**config.mk**
```make
export PLATFORM = asap7
export DESIGN_NAME = clk_rst_seq
export DESIGN_NICKNAME = d
export VERILOG_FILES = /design/src/rtl/clk_rst_seq.sv
export SDC_FILE = /design/constraint.sdc
export NUM_CORES = 1
export LEC_CHECK = 0
export BUFFER_PORTS_ARGS = -buffer_cell BUFx2_ASAP7_75t_R
export CAP_MARGIN = 20
export CORE_UTILIZATION = 40
export CORNER = TC
export DETAILED_ROUTE_END_ITERATION = 10
export SLEW_MARGIN = 40
export SYNTH_ARGS = -nofsm -noshare
export SYNTH_HDL_FRONTEND = slang
export SYNTH_SLANG_ARGS = --single-unit
```
**constraint.sdc**
```tcl
# times in ps, capacitances in fF
create_clock -name clk -period 435 [get_ports clk]
set_clock_uncertainty 20 [all_clocks]
set_input_delay 43.5 -clock clk [delete_from_list [all_inputs] [get_ports clk]]
set_output_delay 43.5 -clock clk [all_outputs]
set_load 5 [all_outputs]
```
**src/rtl/clk_rst_seq.sv**
```systemverilog
// Staged reset sequencer fed by the MMCM locked status: releases system logic, then the scan engine.
// Optional macro CLK_RST_LOSS_CNT_EN enables the saturating lock-loss event counter.
module clk_rst_seq #(
    parameter int SYNC_STAGES     = 2,
    parameter int LOCK_STABLE_CYC = 1024,
    parameter int STAGE_GAP_CYC   = 16,
    parameter int LOSS_FILTER_CYC = 4,
    parameter int CNT_W           = 8
) (
    input  logic             clk,
    input  logic             rst,
    input  logic             locked,
    output logic             rst_sys,
    output logic             rst_scan,
    output logic             sys_ready,
    output logic             lock_lost,
    output logic [CNT_W-1:0] lock_loss_cnt
);

    localparam int STAB_W = (LOCK_STABLE_CYC > 1) ? $clog2(LOCK_STABLE_CYC) : 1;
    localparam int GAP_W  = (STAGE_GAP_CYC > 1)   ? $clog2(STAGE_GAP_CYC)   : 1;
    localparam int FLT_W  = (LOSS_FILTER_CYC > 1) ? $clog2(LOSS_FILTER_CYC) : 1;

    typedef enum logic [1:0] {
        WAIT_LOCK = 2'd0,
        STABLE    = 2'd1,
        REL_SYS   = 2'd2,
        RUN       = 2'd3
    } state_t;

    state_t                 state_q, state_d;
    logic [SYNC_STAGES-1:0] sync_q, sync_d;
    logic [STAB_W-1:0]      stab_cnt_q, stab_cnt_d;
    logic [GAP_W-1:0]       gap_cnt_q, gap_cnt_d;
    logic [FLT_W-1:0]       flt_cnt_q, flt_cnt_d;
    logic                   loss_evt_q, loss_evt_d;
    logic                   rst_sys_q, rst_sys_d;
    logic                   rst_scan_q, rst_scan_d;
    logic                   sys_ready_q, sys_ready_d;
    logic                   lock_lost_q, lock_lost_d;
    logic                   locked_s;
    logic                   released_s;
    logic                   loss_s;

    assign locked_s   = sync_q[SYNC_STAGES-1];
    assign released_s = (state_q == REL_SYS) || (state_q == RUN);
    assign sync_d     = {sync_q[SYNC_STAGES-2:0], locked};

    // Filtered loss: this edge would be the LOSS_FILTER_CYC-th consecutive unlocked sample.
    assign loss_s = released_s && !locked_s && (flt_cnt_q == FLT_W'(LOSS_FILTER_CYC - 1));

    // Next-state and counter logic; a filtered loss overrides gap completion.
    always_comb begin
        state_d    = state_q;
        stab_cnt_d = stab_cnt_q;
        gap_cnt_d  = gap_cnt_q;
        loss_evt_d = 1'b0;
        if (released_s && !locked_s && !loss_s) begin
            flt_cnt_d = flt_cnt_q + FLT_W'(1);
        end else begin
            flt_cnt_d = {FLT_W{1'b0}};
        end
        case (state_q)
            WAIT_LOCK: begin
                stab_cnt_d = {STAB_W{1'b0}};
                gap_cnt_d  = {GAP_W{1'b0}};
                if (locked_s) begin
                    state_d = STABLE;
                end else begin
                    state_d = WAIT_LOCK;
                end
            end
            STABLE: begin
                if (!locked_s) begin
                    state_d    = WAIT_LOCK;
                    stab_cnt_d = {STAB_W{1'b0}};
                end else if (stab_cnt_q == STAB_W'(LOCK_STABLE_CYC - 1)) begin
                    state_d   = REL_SYS;
                    gap_cnt_d = {GAP_W{1'b0}};
                end else begin
                    stab_cnt_d = stab_cnt_q + STAB_W'(1);
                end
            end
            REL_SYS: begin
                if (loss_s) begin
                    state_d    = WAIT_LOCK;
                    loss_evt_d = 1'b1;
                end else if (gap_cnt_q == GAP_W'(STAGE_GAP_CYC - 1)) begin
                    state_d = RUN;
                end else begin
                    gap_cnt_d = gap_cnt_q + GAP_W'(1);
                end
            end
            RUN: begin
                if (loss_s) begin
                    state_d    = WAIT_LOCK;
                    loss_evt_d = 1'b1;
                end else begin
                    state_d = RUN;
                end
            end
            default: begin
                state_d = WAIT_LOCK;
            end
        endcase
    end

    // Output decode from the current state, registered on the next edge.
    always_comb begin
        rst_sys_d   = !released_s;
        rst_scan_d  = (state_q != RUN);
        sys_ready_d = (state_q == RUN);
        lock_lost_d = loss_evt_q;
    end

    // State, synchroniser, counters and output registers.
    always_ff @(posedge clk) begin
        if (rst) begin
            state_q     <= WAIT_LOCK;
            sync_q      <= {SYNC_STAGES{1'b0}};
            stab_cnt_q  <= {STAB_W{1'b0}};
            gap_cnt_q   <= {GAP_W{1'b0}};
            flt_cnt_q   <= {FLT_W{1'b0}};
            loss_evt_q  <= 1'b0;
            rst_sys_q   <= 1'b1;
            rst_scan_q  <= 1'b1;
            sys_ready_q <= 1'b0;
            lock_lost_q <= 1'b0;
        end else begin
            state_q     <= state_d;
            sync_q      <= sync_d;
            stab_cnt_q  <= stab_cnt_d;
            gap_cnt_q   <= gap_cnt_d;
            flt_cnt_q   <= flt_cnt_d;
            loss_evt_q  <= loss_evt_d;
            rst_sys_q   <= rst_sys_d;
            rst_scan_q  <= rst_scan_d;
            sys_ready_q <= sys_ready_d;
            lock_lost_q <= lock_lost_d;
        end
    end

    assign rst_sys   = rst_sys_q;
    assign rst_scan  = rst_scan_q;
    assign sys_ready = sys_ready_q;
    assign lock_lost = lock_lost_q;

`ifdef CLK_RST_LOSS_CNT_EN
    logic [CNT_W-1:0] loss_cnt_q, loss_cnt_d;

    // Saturating count, advanced in step with the lock_lost pulse.
    always_comb begin
        if (loss_evt_q && (loss_cnt_q != {CNT_W{1'b1}})) begin
            loss_cnt_d = loss_cnt_q + CNT_W'(1);
        end else begin
            loss_cnt_d = loss_cnt_q;
        end
    end

    // Lock-loss counter register.
    always_ff @(posedge clk) begin
        if (rst) begin
            loss_cnt_q <= {CNT_W{1'b0}};
        end else begin
            loss_cnt_q <= loss_cnt_d;
        end
    end

    assign lock_loss_cnt = loss_cnt_q;
`else
    assign lock_loss_cnt = {CNT_W{1'b0}};
`endif

endmodule
```
**asap7_excerpts/config.mk**
```make
# From asap7/config.mk (excerpt)
# The design's config.mk overrides what is set with ?=.
export DONT_USE_CELLS          = *x1p*_ASAP7* *xp*_ASAP7*
export DONT_USE_CELLS          += SDF* ICG*
export PLACE_DENSITY ?= 0.60
export MIN_ROUTING_LAYER       ?= M2
export MIN_CLK_ROUTING_LAYER   ?= M4
export MAX_ROUTING_LAYER       ?= M7
```
**asap7_excerpts/tech.lef**
```lef
# From asap7/lef/asap7_tech_1x_201209.lef (excerpt)
LAYER M2
  TYPE ROUTING ;
  DIRECTION HORIZONTAL ;
  WIDTH 0.018 ;
  PITCH 0.045 0.036 ;
END M2
LAYER M3
  TYPE ROUTING ;
  DIRECTION VERTICAL ;
  PITCH 0.036 ;
  WIDTH 0.018 ;
END M3
LAYER M4
  TYPE ROUTING ;
  DIRECTION HORIZONTAL ;
  PITCH 0.048 ;
  WIDTH 0.024 ;
END M4
LAYER M5
  TYPE ROUTING ;
  DIRECTION VERTICAL ;
  PITCH 0.048 ;
  WIDTH 0.024 ;
END M5
LAYER M6
  TYPE ROUTING ;
  DIRECTION HORIZONTAL ;
  PITCH 0.064 ;
  WIDTH 0.032 ;
END M6
LAYER M7
  TYPE ROUTING ;
  DIRECTION VERTICAL ;
  PITCH 0.064 ;
  WIDTH 0.032 ;
  TYPE ROUTING ;
  DIRECTION VERTICAL ;
END M7
# From asap7/lef/asap7sc7p5t_28_R_1x_220121a.lef (excerpt)
SITE asap7sc7p5t
  CLASS CORE ;
  SIZE 0.054 BY 0.270 ;
END asap7sc7p5t
```
**asap7_excerpts/setRC.tcl**
```tcl
# From asap7/setRC.tcl (excerpt)
# kohm/um and fF/um, for estimates until the routed wires are extracted.
set_layer_rc -layer M2 -resistance 4.62311E-02 -capacitance 1.84542E-01
set_layer_rc -layer M3 -resistance 3.63251E-02 -capacitance 1.53955E-01
set_layer_rc -layer M4 -resistance 2.03083E-02 -capacitance 1.89434E-01
set_layer_rc -layer M5 -resistance 1.93005E-02 -capacitance 1.71593E-01
set_layer_rc -layer M6 -resistance 1.18619E-02 -capacitance 1.76146E-01
set_layer_rc -layer M7 -resistance 1.25311E-02 -capacitance 1.47030E-01
set_wire_rc -signal -resistance 3.23151E-02 -capacitance 1.73323E-01
set_wire_rc -clock -resistance 5.13971E-02 -capacitance 1.44549E-01
```
**asap7_excerpts/cells.lib**
```liberty
/* Excerpt of the cell library that the flow read, with its values unchanged. Cells: for some kinds
   of gate, the type with the most total area after synthesis of the first run. Some cells of the
   worst setup path after synthesis of the first run are included. Some of that path's arcs have
   their delay table, in full. Where several tables fit an arc's edges, the slowest sets its delay;
   tables that set no delay on this path are left out. Further tables are examples, with their first
   few index points only. Units and nominal conditions, the same in each file, are given once.
   Everything else is left out. */
/* asap7/lib/NLDM/asap7sc7p5t_INVBUF_RVT_TT_nldm_220122.lib.gz */
library (asap7sc7p5t_INVBUF_RVT_TT_nldm_211120) {
  delay_model : table_lookup;
  capacitive_load_unit (1,ff);
  leakage_power_unit : "1pW";
  time_unit : "1ps";
  voltage_unit : "1V";
  nom_temperature : 25;
  nom_voltage : 0.7;
  operating_conditions (PVT_0P7V_25C) {
    process : 1;
    temperature : 25;
    voltage : 0.7;
  }
  power_lut_template (power_template_7x7_x1) {
    variable_1 : input_transition_time;
    variable_2 : total_output_net_capacitance;
  }
  cell (BUFx2_ASAP7_75t_R) {
    area : 0.0729;
    leakage_power () {
      value : 136.426;
    }
    pin (Y) {
      direction : output;
      function : "A";
      max_capacitance : 92.16;
    }
    pin (A) {
      direction : input;
      capacitance : 0.534279;
    }
  }
  cell (INVx1_ASAP7_75t_R) {
    area : 0.04374;
    leakage_power () {
      value : 51.1588;
    }
    pin (Y) {
      direction : output;
      function : "!A";
      max_capacitance : 46.08;
      internal_power () {
        related_pin : "A";
        rise_power (power_template_7x7_x1) {
          index_1 ("5, 10");
          index_2 ("0.72, 1.44");
          values ( \
            "0.121576, 0.124757", \
            "0.116237, 0.119238" \
          );
        }
      }
    }
    pin (A) {
      direction : input;
      capacitance : 0.619928;
    }
  }
}
/* asap7/lib/NLDM/asap7sc7p5t_OA_RVT_TT_nldm_211120.lib.gz */
library (asap7sc7p5t_OA_RVT_TT_nldm_211120) {
  lu_table_template (delay_template_7x7_x1) {
    variable_1 : input_net_transition;
    variable_2 : total_output_net_capacitance;
  }
  cell (OA211x2_ASAP7_75t_R) {
    area : 0.11664;
    pin (Y) {
      direction : output;
      function : "(A1 * B * C) + (A2 * B * C)";
      max_capacitance : 92.16;
      timing () {
        related_pin : "B";
        timing_sense : positive_unate;
        timing_type : combinational;
        when : "(A1 * !A2 * C)";
        cell_rise (delay_template_7x7_x1) {
          index_1 ("5, 10, 20, 40, 80, 160, 320");
          index_2 ("1.44, 2.88, 5.76, 11.52, 23.04, 46.08, 92.16");
          values ( \
            "26.8818, 31.0281, 37.9467, 50.1632, 73.3095, 118.95, 209.947", \
            "28.1596, 32.3016, 39.224, 51.4423, 74.5994, 120.24, 211.237", \
            "30.5514, 34.6914, 41.607, 53.8302, 76.9886, 122.632, 213.629", \
            "35.2752, 39.3389, 46.2939, 58.5393, 81.6918, 127.335, 218.341", \
            "41.9264, 46.1961, 53.2508, 65.6439, 88.9359, 134.556, 225.561", \
            "51.2386, 55.7007, 62.8966, 75.3575, 98.6888, 144.629, 235.633", \
            "61.6495, 66.6284, 74.2375, 86.9493, 110.284, 155.894, 247.075" \
          );
        }
      }
    }
    pin (A1) {
      direction : input;
      capacitance : 0.488092;
    }
    pin (A2) {
      direction : input;
      capacitance : 0.516908;
    }
    pin (B) {
      direction : input;
      capacitance : 0.393812;
    }
    pin (C) {
      direction : input;
      capacitance : 0.404454;
    }
  }
}
/* asap7/lib/NLDM/asap7sc7p5t_SEQ_RVT_TT_nldm_220123.lib */
library (asap7sc7p5t_SEQ_RVT_TT_nldm_220123) {
  power_lut_template (passive_power_template_7x1) {
    variable_1 : input_transition_time;
  }
  cell (DFFHQNx1_ASAP7_75t_R) {
    area : 0.2916;
    leakage_power () {
      value : 229.737;
    }
    pin (QN) {
      direction : output;
      function : "IQN";
      max_capacitance : 46.08;
    }
    pin (CLK) {
      direction : input;
      capacitance : 0.474736;
      internal_power () {
        when : "(!D * !QN)";
        fall_power (passive_power_template_7x1) {
          index_1 ("5, 10, 20");
          values ( \
            "0.573837, 0.570405, 0.564506" \
          );
        }
      }
    }
    pin (D) {
      direction : input;
      capacitance : 0.558822;
    }
    ff (IQN,IQNN) {
      clocked_on : "CLK";
      next_state : "!D";
    }
  }
}
/* asap7/lib/NLDM/asap7sc7p5t_SIMPLE_RVT_TT_nldm_211120.lib.gz */
library (asap7sc7p5t_SIMPLE_RVT_TT_nldm_211120) {
  lu_table_template (delay_template_7x7_x1) {
    variable_1 : input_net_transition;
    variable_2 : total_output_net_capacitance;
  }
  cell (NAND2x1_ASAP7_75t_R) {
    area : 0.08748;
    pin (Y) {
      direction : output;
      function : "(!A) + (!B)";
      max_capacitance : 46.08;
      timing () {
        related_pin : "B";
        timing_sense : negative_unate;
        timing_type : combinational;
        cell_rise (delay_template_7x7_x1) {
          index_1 ("5, 10, 20, 40, 80, 160, 320");
          index_2 ("0.72, 1.44, 2.88, 5.76, 11.52, 23.04, 46.08");
          values ( \
            "8.419, 11.4826, 17.3441, 28.825, 51.5979, 97.0323, 187.847", \
            "10.162, 13.1686, 19.0423, 30.5922, 53.3917, 98.8044, 189.635", \
            "13.3084, 16.7799, 22.6515, 34.1504, 57.0868, 102.469, 193.251", \
            "17.7759, 22.5123, 29.8862, 41.8162, 64.6018, 110.272, 200.694", \
            "24.1527, 30.6965, 40.686, 55.8825, 79.3889, 124.63, 215.237", \
            "33.4962, 42.2914, 56.0224, 77.1194, 108.249, 155.287, 246.146", \
            "47.5216, 58.9688, 78.0247, 106.629, 149.89, 212.137, 307.112" \
          );
        }
      }
    }
    pin (A) {
      direction : input;
      capacitance : 0.990183;
    }
    pin (B) {
      direction : input;
      capacitance : 0.990331;
    }
  }
  cell (OR2x2_ASAP7_75t_R) {
    area : 0.08748;
    pin (Y) {
      direction : output;
      function : "(A) + (B)";
      max_capacitance : 92.16;
      timing () {
        related_pin : "B";
        timing_sense : positive_unate;
        timing_type : combinational;
        cell_rise (delay_template_7x7_x1) {
          index_1 ("5, 10, 20, 40, 80, 160, 320");
          index_2 ("1.44, 2.88, 5.76, 11.52, 23.04, 46.08, 92.16");
          values ( \
            "17.883, 21.28, 27.3658, 38.9761, 61.8587, 107.498, 198.67", \
            "19.582, 23.0386, 29.118, 40.7352, 63.635, 109.222, 200.397", \
            "22.9323, 26.2979, 32.3602, 43.7692, 66.8108, 112.457, 203.633", \
            "28.5069, 31.9444, 38.0688, 49.646, 72.5021, 118.16, 209.345", \
            "36.1369, 39.7059, 45.89, 57.5065, 80.3852, 126.075, 217.271", \
            "46.4171, 50.254, 56.6471, 68.2843, 91.2092, 137.075, 228.201", \
            "60.1183, 64.5641, 71.2658, 83.1138, 105.81, 151.416, 242.608" \
          );
        }
      }
    }
    pin (A) {
      direction : input;
      capacitance : 0.506717;
    }
    pin (B) {
      direction : input;
      capacitance : 0.520764;
    }
  }
}
```
# [The excerpt's cells in the synthesized netlist of the first run]
[synth_cell_usage] lib_cell="DFFHQNx1" n=25 area_um2=7.290
[synth_cell_usage] lib_cell="INVx1" n=24 area_um2=1.050
[synth_cell_usage] lib_cell="BUFx2" n=12 area_um2=0.875
[synth_cell_usage] lib_cell="OA211x2" n=5 area_um2=0.583
[synth_cell_usage] lib_cell="NAND2x1" n=4 area_um2=0.350
[synth_cell_usage] lib_cell="OR2x2" n=4 area_um2=0.350
[synth_cell_usage] lib_cell="types not in the excerpt (19)" n=64 area_um2=6.576
[synth_cell_usage] lib_cell="total" n=138 area_um2=17.073

# [Slew, load and delay along the worst setup path after synthesis of the first run]
# Ideal clock, no wire load.
[synth_path_start] path_type="register to register" launch_clk_at_ps=0.0
[synth_arcs] lib_cell="DFFHQNx1" arc="CLK to QN" edge_in_out="rise to fall" in_slew_ps=0.0 fanout=6 load_cap_fF=3.29 cell_delay_ps=59.0
[synth_arcs] lib_cell="OR5x1" arc="D to Y" edge_in_out="fall to fall" in_slew_ps=37.5 fanout=4 load_cap_fF=2.63 cell_delay_ps=61.5
[synth_arcs] lib_cell="OR3x1" arc="C to Y" edge_in_out="fall to fall" in_slew_ps=29.8 fanout=5 load_cap_fF=4.13 cell_delay_ps=47.0
[synth_arcs] lib_cell="NAND2x1" arc="B to Y" edge_in_out="fall to rise" in_slew_ps=34.2 fanout=5 load_cap_fF=2.62 cell_delay_ps=26.5
[synth_arcs] lib_cell="OR2x2" arc="B to Y" edge_in_out="rise to rise" in_slew_ps=33.3 fanout=2 load_cap_fF=0.86 cell_delay_ps=25.3
[synth_arcs] lib_cell="OA211x2" arc="B to Y" edge_in_out="rise to rise" in_slew_ps=9.3 fanout=1 load_cap_fF=0.56 cell_delay_ps=25.4
[synth_capture] t_arrival_ps=244.6 required_time_ps=394.8 slack_ps=150.2

==> results of run 1 <==
routing by layer:
metal | share of wire (%) | up-vias | track usage (%)
M1 | - | 465 | -
M2 | 45 | 588 | 11.58
M3 | 43 | 49 | 8.513
M4 | 7.5 | 9 | 1.773
M5 | 3.6 | 0 | 2.170
M6 | 0 | 0 | 0
M7 | 0 | - | 0
layout make-up:
type / count / area, sq um / share of cell area [%]
flip-flops and latches: 25 / 7.290 / 38.52
inverters: 24 / 1.050 / 5.547
repair buffers: 9 / 0.6561 / 3.467
multi-input cells: 76 / 7.815 / 41.29
clock buffers: 4 / 0.4228 / 2.234
tie cells: 8 / 0.3499 / 1.849
well taps: 46 / 1.341 / 7.088
how the worst min path moves through the flow:
| stage | startpoint | end | depth (start not counted) |
|---|---|---|---|
| floorplan | lock_lost_d | lock_lost | 1 |
| global placement | sync_q[0] | sync_q[1] | 1 |
| detailed placement | sync_q[0] | sync_q[1] | 1 |
| CTS | locked | sync_q[0] | 3 |
| global route | rst | gap_cnt_q[2] | 3 |
| finish | rst | gap_cnt_q[2] | 3 |
worst max-delay path: cells and delay by family (launching register included):
kind | cells | cell delay [ps]
AO/OA/AOI/OAI | 1 | 26
flip-flops | 1 | 74
AND/OR/NAND/NOR | 4 | 174
repair_timing:
action,CTS,global route
gates resized for setup,0,0
endpoints found under the hold margin,6,1
hold buffers,2,1
cells by family (layout without fill, tap and decap cells):
kind of cell    count (synthesis)  in the layout
compound gates                 27             27
simple gates                   48             48
buf+inv                        36             37
flops                          25             25
other cells                     1              8
xor+xnor                        1              1
sequential cells by signal, summed over array words and instances (netlist names):
signal       flops
flt_cnt_q        2
gap_cnt_q        4
lock_lost        1
lock_lost_d      1
rst_scan         1
rst_sys          1
stab_cnt_q      10
state_q          2
sync_q           2
sys_ready        1
placed cells by master (no fill, tap or decap), types with 4 or more instances in the layout:
cell type  synthesis  final
DFFHQNx1          25     25
INVx1             24     24
BUFx2             12     12
NOR2x1             9      9
AND3x1             9      9
OR3x1              8      8
TIELOx1            1      8
AO21x1             6      6
OR4x1              5      5
OAI21x1            5      5
OA211x2            5      5
OR2x2              4      4
NAND2x1            4      4
AND2x2             4      4
where the power goes:
part           switching, mW  leakage (nW)  internal (mW)  total (mW)
registers           0.000610          5.47         0.0677      0.0684
logic                0.00411          9.84        0.00155     0.00568
clock network         0.0205         0.512         0.0168      0.0373
==> impl_metrics.json, run 1 <==
{
  "cp-end-kind": "register",
  "ys_ff_latch": 25,
  "cts_tree": "built",
  "synth_top_cell_area_share_pct": 42.70,
  "clk_path_buf_depth": 2,
  "root_buffer": "BUFx2",
  "io_pins": 15,
  "synth-main-ff-cell": "DFFHQNx1",
  "cp-endpoint": "stab_cnt_q[2]",
  "wl_m3_um": 110,
  "remaining_drc_errors": 0,
  "cp.arrival_ps": 326,
  "layout_min_cycle_time_ps": 303.9,
  "post-synth-top-count-cell": "DFFHQNx1",
  "fmax_ghz": 3.291,
  "drt_wl_total_um": 253,
  "holdCritPathClass": "in2reg",
  "maxSlewViolCount": 0,
  "syn_avg_cell_area_sq_um": 0.1237,
  "outcome": "finished clean",
  "antennaDiodeCount": 0,
  "final_area_sq_um": 18.92,
  "max_slew_margin_pct": 72.40,
  "io_buffers": 6,
  "tightest_slew_ps": 88.32,
  "area_growth_pct": 10.85,
  "leakage_nw": 15.82,
  "final.setup.tns_ps": 0,
  "start_kind": "register",
  "synth_comb_area_leader": "simple AND/OR/NAND/NOR gates",
  "setup_viol": 0,
  "r2r_setup_slack_ps": 131,
  "netlist_instances": 138,
  "yosys.area.top_type": "DFFHQNx1",
  "place_area_sq_um": 18.28,
  "dp_cells": 185,
  "crit_required_ps": 457,
  "clkTransAtPathRegs_ps": 44,
  "whs_ps": 6.665,
  "gp_congestion": 0.4812,
  "synthSimpleGateAreaFrac_pct": 25.96,
  "slowest_stage": "DFFHQNx1",
  "yosysWarnings": 1,
  "fin_crit_sh_pct": 69.86,
  "nFillCells": 232,
  "ys_seq_area_share_pct": 42.70,
  "netlist_area_sq_um": 17.07,
  "nNetsFinal": 150,
  "critical_path.cell_chain": "OR5x1 > OR3x1 > NAND2x1 > OR2x2 > OA211x2",
  "cts_setup_buffers": 0,
  "reg2reg_depth": 5,
  "overflow": 0,
  "grt_pass1_vias": 1040,
  "crit_path_start": "stab_cnt_q[4]",
  "drt-vias-per-instance": 5.786,
  "ys_top_cells_by_area": "DFFHQNx1 (43%), INVx1 (6.1%), BUFx2 (5.1%)",
  "drt_first_pass_iters": 2,
  "r2r-end": "stab_cnt_q[2]",
  "start_util_pct": 42.43,
  "core_area_sq_um": 40.24,
  "cellPowerDensity_nw_per_um2": 5884,
  "finalNonFillerCells": 192,
  "synthXorXnorAreaFrac_pct": 0.9394,
  "rows": 23,
  "hpwlAfterDp_um": 192.8,
  "synth_common_cells": "DFFHQNx1 (25), INVx1 (24), BUFx2 (12), AND3x1 (9), NOR2x1 (9)",
  "ir_drop_uv": 1496,
  "synth_fa_ha_area_share_pct": 0,
  "cp_max_fo": 6,
  "htree_levels": 1,
  "hold_viol": 0,
  "grt_pass1_wl_um": 444,
  "criticalPathCategory": "reg2reg",
  "utilization_pct": 47.03,
  "layout-drive-gt1-share_pct": 20.55,
  "power_mw": 0.1114,
  "first_iter_violations": 44,
  "dieArea_sq_um": 72.81,
  "ant_nets": 0,
  "wl_m2_um": 114,
  "synth-compound-area-share_pct": 18.87,
  "die_h_um": 8.533,
  "post_drt_wl_per_cell_um": 1.318,
  "via_count": 1111,
  "r2r_start": "stab_cnt_q[4]",
  "cts.sinks": 25,
  "setup_ws_ps": 131.1,
  "grt_max_degree": 15,
  "cap_violations": 0,
  "async_flop_share_pct": 0,
  "ys_types": 25,
  "die_width_um": 8.533,
  "slowest_delay_ps": 74,
  "track_usage_pct": 4.877,
  "wl_m4_um": 19,
  "cts_made_buffers": 3,
  "clock_latency_ps": 51,
  "place_ws_ps": 130.1,
  "rsz0062_at_grt": "no"
}
Power figures use the tool's default switching activity.
==> run 2: changes to the inputs <==
--- a/config.mk
+++ b/config.mk
@@ -5,6 +5,7 @@
 export SDC_FILE = /design/constraint.sdc
 export NUM_CORES = 1
 export LEC_CHECK = 0
+export ABC_AREA = 1
 export BUFFER_PORTS_ARGS = -buffer_cell BUFx2_ASAP7_75t_R
 export CAP_MARGIN = 20
 export CORE_UTILIZATION = 40
==> constraint.sdc (replaced) <==
# times in ps, capacitances in fF
create_clock -name clk -period 300 [get_ports clk]
set_clock_uncertainty 20 [all_clocks]
set_input_delay 30 -clock clk [delete_from_list [all_inputs] [get_ports clk]]
set_output_delay 30 -clock clk [all_outputs]
set_load 5 [all_outputs]
==> run 2 against run 1 <==
Sequential share of layout area shrank 7.3 points. Clock-buffer cell count unchanged. Maximum frequency grew 7.5%. Combinational power up 99%. Wire length up 18%. Via count increased by 12%. Setup slack worse by 110 ps. Hold slack lost 3.3 ps. Critical path type unchanged.
==> impl_metrics.json, run 2 <==
{
  "setup_ws_ps": 17.21,
  "io_buffers": 6,
  "criticalPathCategory": "reg2reg",
  "holdCritPathClass": "in2reg",
  "place_area_sq_um": 22.29,
  "clock_latency_ps": 53,
  "io_pins": 15,
  "netlist_instances": 168,
  "final_area_sq_um": 23.31,
  "maxSlewViolCount": 0,
  "ys_seq_area_share_pct": 35.04,
  "grt_pass1_wl_um": 532,
  "netlist_area_sq_um": 20.81,
  "synth-main-ff-cell": "DFFHQNx1",
  "synth_common_cells": "INVx1 (26), DFFHQNx1 (25), NOR2x1 (20), NAND2x1 (19), OAI21x1 (14)",
  "ir_drop_uv": 3258,
  "setup_viol": 0,
  "place_ws_ps": 22.02,
  "die_h_um": 9.212,
  "layout_common_cells": "INVx1 (26), DFFHQNx1 (25), NOR2x1 (20)",
  "core_area_sq_um": 50.42,
  "root_buffer": "BUFx2",
  "start_util_pct": 41.27,
  "first_iter_violations": 13,
  "post_drt_wl_per_cell_um": 1.283,
  "final_common_cell": "INVx1",
  "drt-vias-per-instance": 5.330,
  "drt_first_pass_iters": 2,
  "area_growth_pct": 12.05,
  "top_register": "stab_cnt_q",
  "power_mw": 0.1862,
  "tightest_slew_ps": 92.45,
  "grt_pass1_vias": 1227,
  "final.setup.tns_ps": 0,
  "rsz0062_at_grt": "no",
  "top_regs": "stab_cnt_q x10, gap_cnt_q x4",
  "worst_path_most_repeated_cell": "NOR2x2",
  "post-synth-top-count-cell": "INVx1",
  "cts_tree": "built",
  "fmax_ghz": 3.536,
  "leakage_nw": 19.22,
  "cap_violations": 0,
  "ant_nets": 0,
  "track_usage_pct": 4.872,
  "htree_levels": 1,
  "clk_path_buf_depth": 2,
  "outcome": "finished clean",
  "cts_setup_buffers": 0,
  "via_count": 1242,
  "cellPowerDensity_nw_per_um2": 7986,
  "largest_reg_flops": 10,
  "slowest_delay_ps": 74,
  "cp.arrival_ps": 304,
  "async_flop_share_pct": 0,
  "critical_path.cell_chain": "NOR2x2 > NAND3x2 > NOR3x2 > AOI21x1 > OAI21x1 > NOR2x2",
  "max_slew_margin_pct": 71.11,
  "rows": 26,
  "ys_ff_latch": 25,
  "layout_min_cycle_time_ps": 282.8,
  "cp_max_fo": 8,
  "syn_avg_cell_area_sq_um": 0.1238,
  "yosysWarnings": 1,
  "start_kind": "register",
  "dieArea_sq_um": 84.86,
  "yosys.area.top_type": "DFFHQNx1",
  "remaining_drc_errors": 0,
  "overflow": 0,
  "ys_top_cells_by_area": "DFFHQNx1 (35%), NOR2x1 (8.4%), NAND2x1 (8.0%)",
  "hpwlAfterDp_um": 238.8,
  "ys_types": 26,
  "post_cts_resized": 0,
  "nFillCells": 260,
  "die_width_um": 9.212,
  "grt_max_degree": 16,
  "clkTransAtPathRegs_ps": 47,
  "crit_required_ps": 321,
  "antennaDiodeCount": 0,
  "cp-end-kind": "register",
  "gp_congestion": 0.4969,
  "cts_made_buffers": 3,
  "synth_top_cell_area_share_pct": 35.04,
  "hold_viol": 0,
  "nNetsFinal": 185,
  "drt_wl_total_um": 299,
  "fin_crit_sh_pct": 94.26,
  "layout-drive-gt1-share_pct": 23.76,
  "cts.sinks": 25,
  "slowest_stage": "DFFHQNx1"
}
run 2: cell types whose count changed in the layout (fill, tap and decap cells not counted), sizes merged, moves of 4 or more:
cell,previous run,this run
AND2,4,8
AND3,9,5
AO21,6,2
AOI21,2,13
BUF,13,17
INV,24,30
NAND2,4,21
NOR2,9,26
OA211,5,0
OAI21,5,14
OR2,4,0
OR3,8,0
OR4,5,0
run 2: repair_timing:
action,CTS,global route
hold buffers,4,1
endpoints found under the setup margin,0,0
hold endpoints to repair,8,1
run 2: critical path: cells and delay by family (launching register included):
kind	cells	cell delay, ps
AND/OR/NAND/NOR	4	97
AO/OA/AOI/OAI	2	75
flip-flops	1	74
run 2: area by class of cell:
class                      count  area (sq um)  area share [%]
timing repair buffer          13        0.9769           4.190
tap                           52         1.516           6.504
inverter                      30         1.473           6.316
tie                            8        0.3499           1.501
sequential                    25         7.290           31.27
multi-input combinational    101         11.05           47.40
clock buffer                   4        0.6561           2.814
run 2: worst paths after layout:
check                                endpoint  cells after the start           from  slack [ps]
worst max-delay path            stab_cnt_q[7]                      6  stab_cnt_q[1]          17
worst min-delay path                  rst_sys                      4            rst           3
worst max register to register  stab_cnt_q[7]                      6  stab_cnt_q[1]          17
worst min register to register      lock_lost                      1    lock_lost_d          29
run 2: where the power goes:
part / internal, mW / switching [mW]
Combinational: 0.00296 / 0.00829
Clock: 0.0433 / 0.0326
Sequential: 0.0983 / 0.000702
run 2: cell families (layout without fill, tap and decap cells):
logic type             after synthesis  after routing  synth area share [%]
AND/OR/NAND/NOR                     66             66                 33.08
flip-flops                          25             25                 35.04
AO/OA/AOI/OAI                       33             33                 18.50
other                                1              8                0.2102
XOR/XNOR                             2              2                 1.542
buffers and inverters               41             47                 11.63
run 2: per-layer routing:
layer / up-vias / wire length (um) / GRT usage, %
M1: 524 / - / -
M2: 654 / 120 / 10.12
M3: 53 / 151 / 10.14
M4: 11 / 18 / 1.807
M5: 0 / 8 / 1.490
M6: 0 / 0 / 0
M7: - / 0 / 0
run 2: through the flow:
| step | hold slack, ps | util [%] | instances |
|---|---|---|---|
| final | 3.401 | 46.24 | 233 |
| after global routing | 3.777 | 46.24 | 233 |
| after CTS | 2.412 | 46.10 | 232 |
| after detailed placement | 29.66 | 44.22 | 224 |
| after global placement | 29.07 | 44.22 | 224 |
| after floorplan | 17.06 | - | 175 |
==> run 3: changes to the inputs <==
--- a/config.mk
+++ b/config.mk
@@ -8,8 +8,11 @@
 export ABC_AREA = 1
 export BUFFER_PORTS_ARGS = -buffer_cell BUFx2_ASAP7_75t_R
 export CAP_MARGIN = 20
+export CORE_ASPECT_RATIO = 1.2
+export CORE_MARGIN = 1
 export CORE_UTILIZATION = 40
 export CORNER = TC
+export CTS_BUF_LIST = BUFx16f_ASAP7_75t_R
 export DETAILED_ROUTE_END_ITERATION = 10
 export SLEW_MARGIN = 40
 export SYNTH_ARGS = -nofsm -noshare
==> run 3 against run 2 <==
Via count shrank 5.7%. Register-to-register slack improved by 10 ps. Critical path type unchanged. Critical endpoint unchanged. Power is 17% higher. Setup slack gained 10 ps. Non-clock buffer count shrank 3. Highest routed layer unchanged. Critical path depth is the same. Clock power up 40%. Clock-buffer cell count shrank 1. Combinational power fell by 4%. Final area rose by 1.2%.
==> impl_metrics.json, run 3 (synthesized netlist as in run 2, its figures left out) <==
{
  "maxSlewViolCount": 0,
  "largest_reg_flops": 10,
  "top_regs": "stab_cnt_q x10, gap_cnt_q x4",
  "die_width_um": 8.583,
  "antennaDiodeCount": 0,
  "cp_num_cells": 6,
  "cp_max_fo": 8,
  "htree_levels": 1,
  "ant_nets": 0,
  "layout_common_cells": "INVx1 (26), DFFHQNx1 (25), NOR2x1 (20)",
  "rows": 28,
  "top_register": "stab_cnt_q",
  "cp.arrival_ps": 285,
  "first_iter_violations": 8,
  "io_buffers": 6,
  "whs_ps": 2.640,
  "post_drt_wl_per_cell_um": 1.201,
  "die_h_um": 9.900,
  "slowest_stage": "DFFHQNx1",
  "max_slew_margin_pct": 70.84,
  "cellPowerDensity_nw_per_um2": 9217,
  "criticalPathCategory": "reg2reg",
  "io_pins": 15,
  "layout-drive-gt1-share_pct": 22.47,
  "critPathTopFamily": "simple AND/OR/NAND/NOR gates",
  "start_kind": "register",
  "hold_viol": 0,
  "root_buffer": "BUFx16f",
  "clk_path_buf_depth": 2,
  "reg2reg_depth": 6,
  "outcome": "finished clean",
  "leakage_nw": 19.81,
  "hpwlAfterDp_um": 229.4,
  "nFillCells": 241,
  "utilization_pct": 47.76,
  "holdCritPathClass": "in2reg",
  "holdPathEnd": "gap_cnt_q[3]",
  "clock_latency_ps": 38,
  "track_usage_pct": 4.411,
  "start_util_pct": 42.12,
  "setup_viol": 0,
  "drt_first_pass_iters": 2,
  "drt-vias-per-instance": 5.004,
  "multiInputGateArea_sq_um": 11.05,
  "slowest_delay_ps": 68,
  "cts_setup_buffers": 0,
  "dieArea_sq_um": 84.97,
  "final.setup.tns_ps": 0,
  "layout_min_cycle_time_ps": 272.7,
  "cp-end-kind": "register",
  "gp_congestion": 0.4782,
  "area_growth_pct": 13.38,
  "ir_drop_uv": 4756,
  "fin_crit_sh_pct": 90.90,
  "cts.sinks": 25,
  "tightest_slew_ps": 93.31,
  "crit_required_ps": 312,
  "fmax_ghz": 3.667,
  "via_count": 1171,
  "grt_pass1_wl_um": 497,
  "final_common_cell": "INVx1",
  "cts_made_buffers": 3,
  "r2r-end": "stab_cnt_q[7]",
  "core_area_sq_um": 49.40,
  "r2r_setup_slack_ps": 27,
  "critical_path.cell_chain": "NOR2x2 > NAND3x2 > NOR3x2 > AOI21x1 > AND2x2 > NOR2x2",
  "hold_depth": 2,
  "remaining_drc_errors": 0,
  "clkTransAtPathRegs_ps": 13,
  "place_area_sq_um": 22.50,
  "worst_path_most_repeated_cell": "NOR2x2",
  "final_area_sq_um": 23.59,
  "grt_pass1_vias": 1198,
  "cts_tree": "built",
  "seqCellArea_sq_um": 7.290,
  "worstHoldStart": "rst",
  "r2r_start": "stab_cnt_q[2]",
  "grt_max_degree": 15,
  "cap_violations": 0,
  "worst-path-buf-inv": 0,
  "nNetsFinal": 182,
  "drt_wl_total_um": 281,
  "rsz0062_at_grt": "no",
  "overflow": 0
}
[run 3: cell types whose count changed in the layout (fill, tap and decap cells not counted)]
cell	delta
BUFx2	-7
BUFx16f	+3
BUFx24	-1
BUFx3	+1
INVx2	+1
[run 3: stage by stage]
| stage | worst slack (ps) | power, mW | std cells |
|---|---|---|---|
| 2_1_floorplan | 37.46 | 0.1148 | 175 |
| 3_3_place_gp | 28.40 | 0.1139 | 229 |
| 3_5_place_dp | 22.63 | 0.1139 | 229 |
| 4_1_cts | 28.28 | 0.2193 | 234 |
| 5_1_grt | 18.19 | 0.2218 | 234 |
| 6_report | 27.29 | 0.2174 | 234 |
[run 3: worst max-delay path by stage]
| stage | from | to | slack [ps] |
|---|---|---|---|
| 3_3_place_gp | stab_cnt_q[2] | stab_cnt_q[7] | 28 |
| 5_1_grt | stab_cnt_q[2] | stab_cnt_q[7] | 18 |
| 6_report | stab_cnt_q[2] | stab_cnt_q[7] | 27 |
| 3_5_place_dp | stab_cnt_q[2] | stab_cnt_q[7] | 23 |
| 2_1_floorplan | stab_cnt_q[2] | stab_cnt_q[7] | 37 |
| 4_1_cts | stab_cnt_q[2] | stab_cnt_q[0] | 28 |
[run 3: what timing repair did]
| action | CTS | global route |
|---|---|---|
| hold buffers | 1 | 0 |
| hold endpoints to repair | 1 | 0 |
| gates resized for setup | 0 | 0 |
[run 3: where the power goes]
part	leakage [nW]	switching [mW]	internal, mW	total, mW
logic	12.8	0.00829	0.00248	0.0108
clock network	1.59	0.0357	0.0702	0.106
registers	5.47	0.000468	0.100	0.101
[run 3: area by class of cell]
type | instances | area share [%]
timing repair buffer | 10 | 3.276
tie | 8 | 1.483
sequential | 25 | 30.90
multi-input combinational | 101 | 46.85
inverter | 30 | 6.242
tap | 56 | 6.922
clock buffer | 3 | 4.079
clock inverter | 1 | 0.2472
[run 3: layer usage]
layer  share of wire (%)  global-route usage (%)  vias to the layer above  wire length [um]
M2                    43                   9.554                      611               121
M5                   2.1                   1.259                        0                 6
M6                     0                       0                        0                 0
M1                     -                       -                      518                 -
M4                   5.0                   1.279                        9                14
M7                     0                       0                        -                 0
M3                    49                   9.202                       33               139
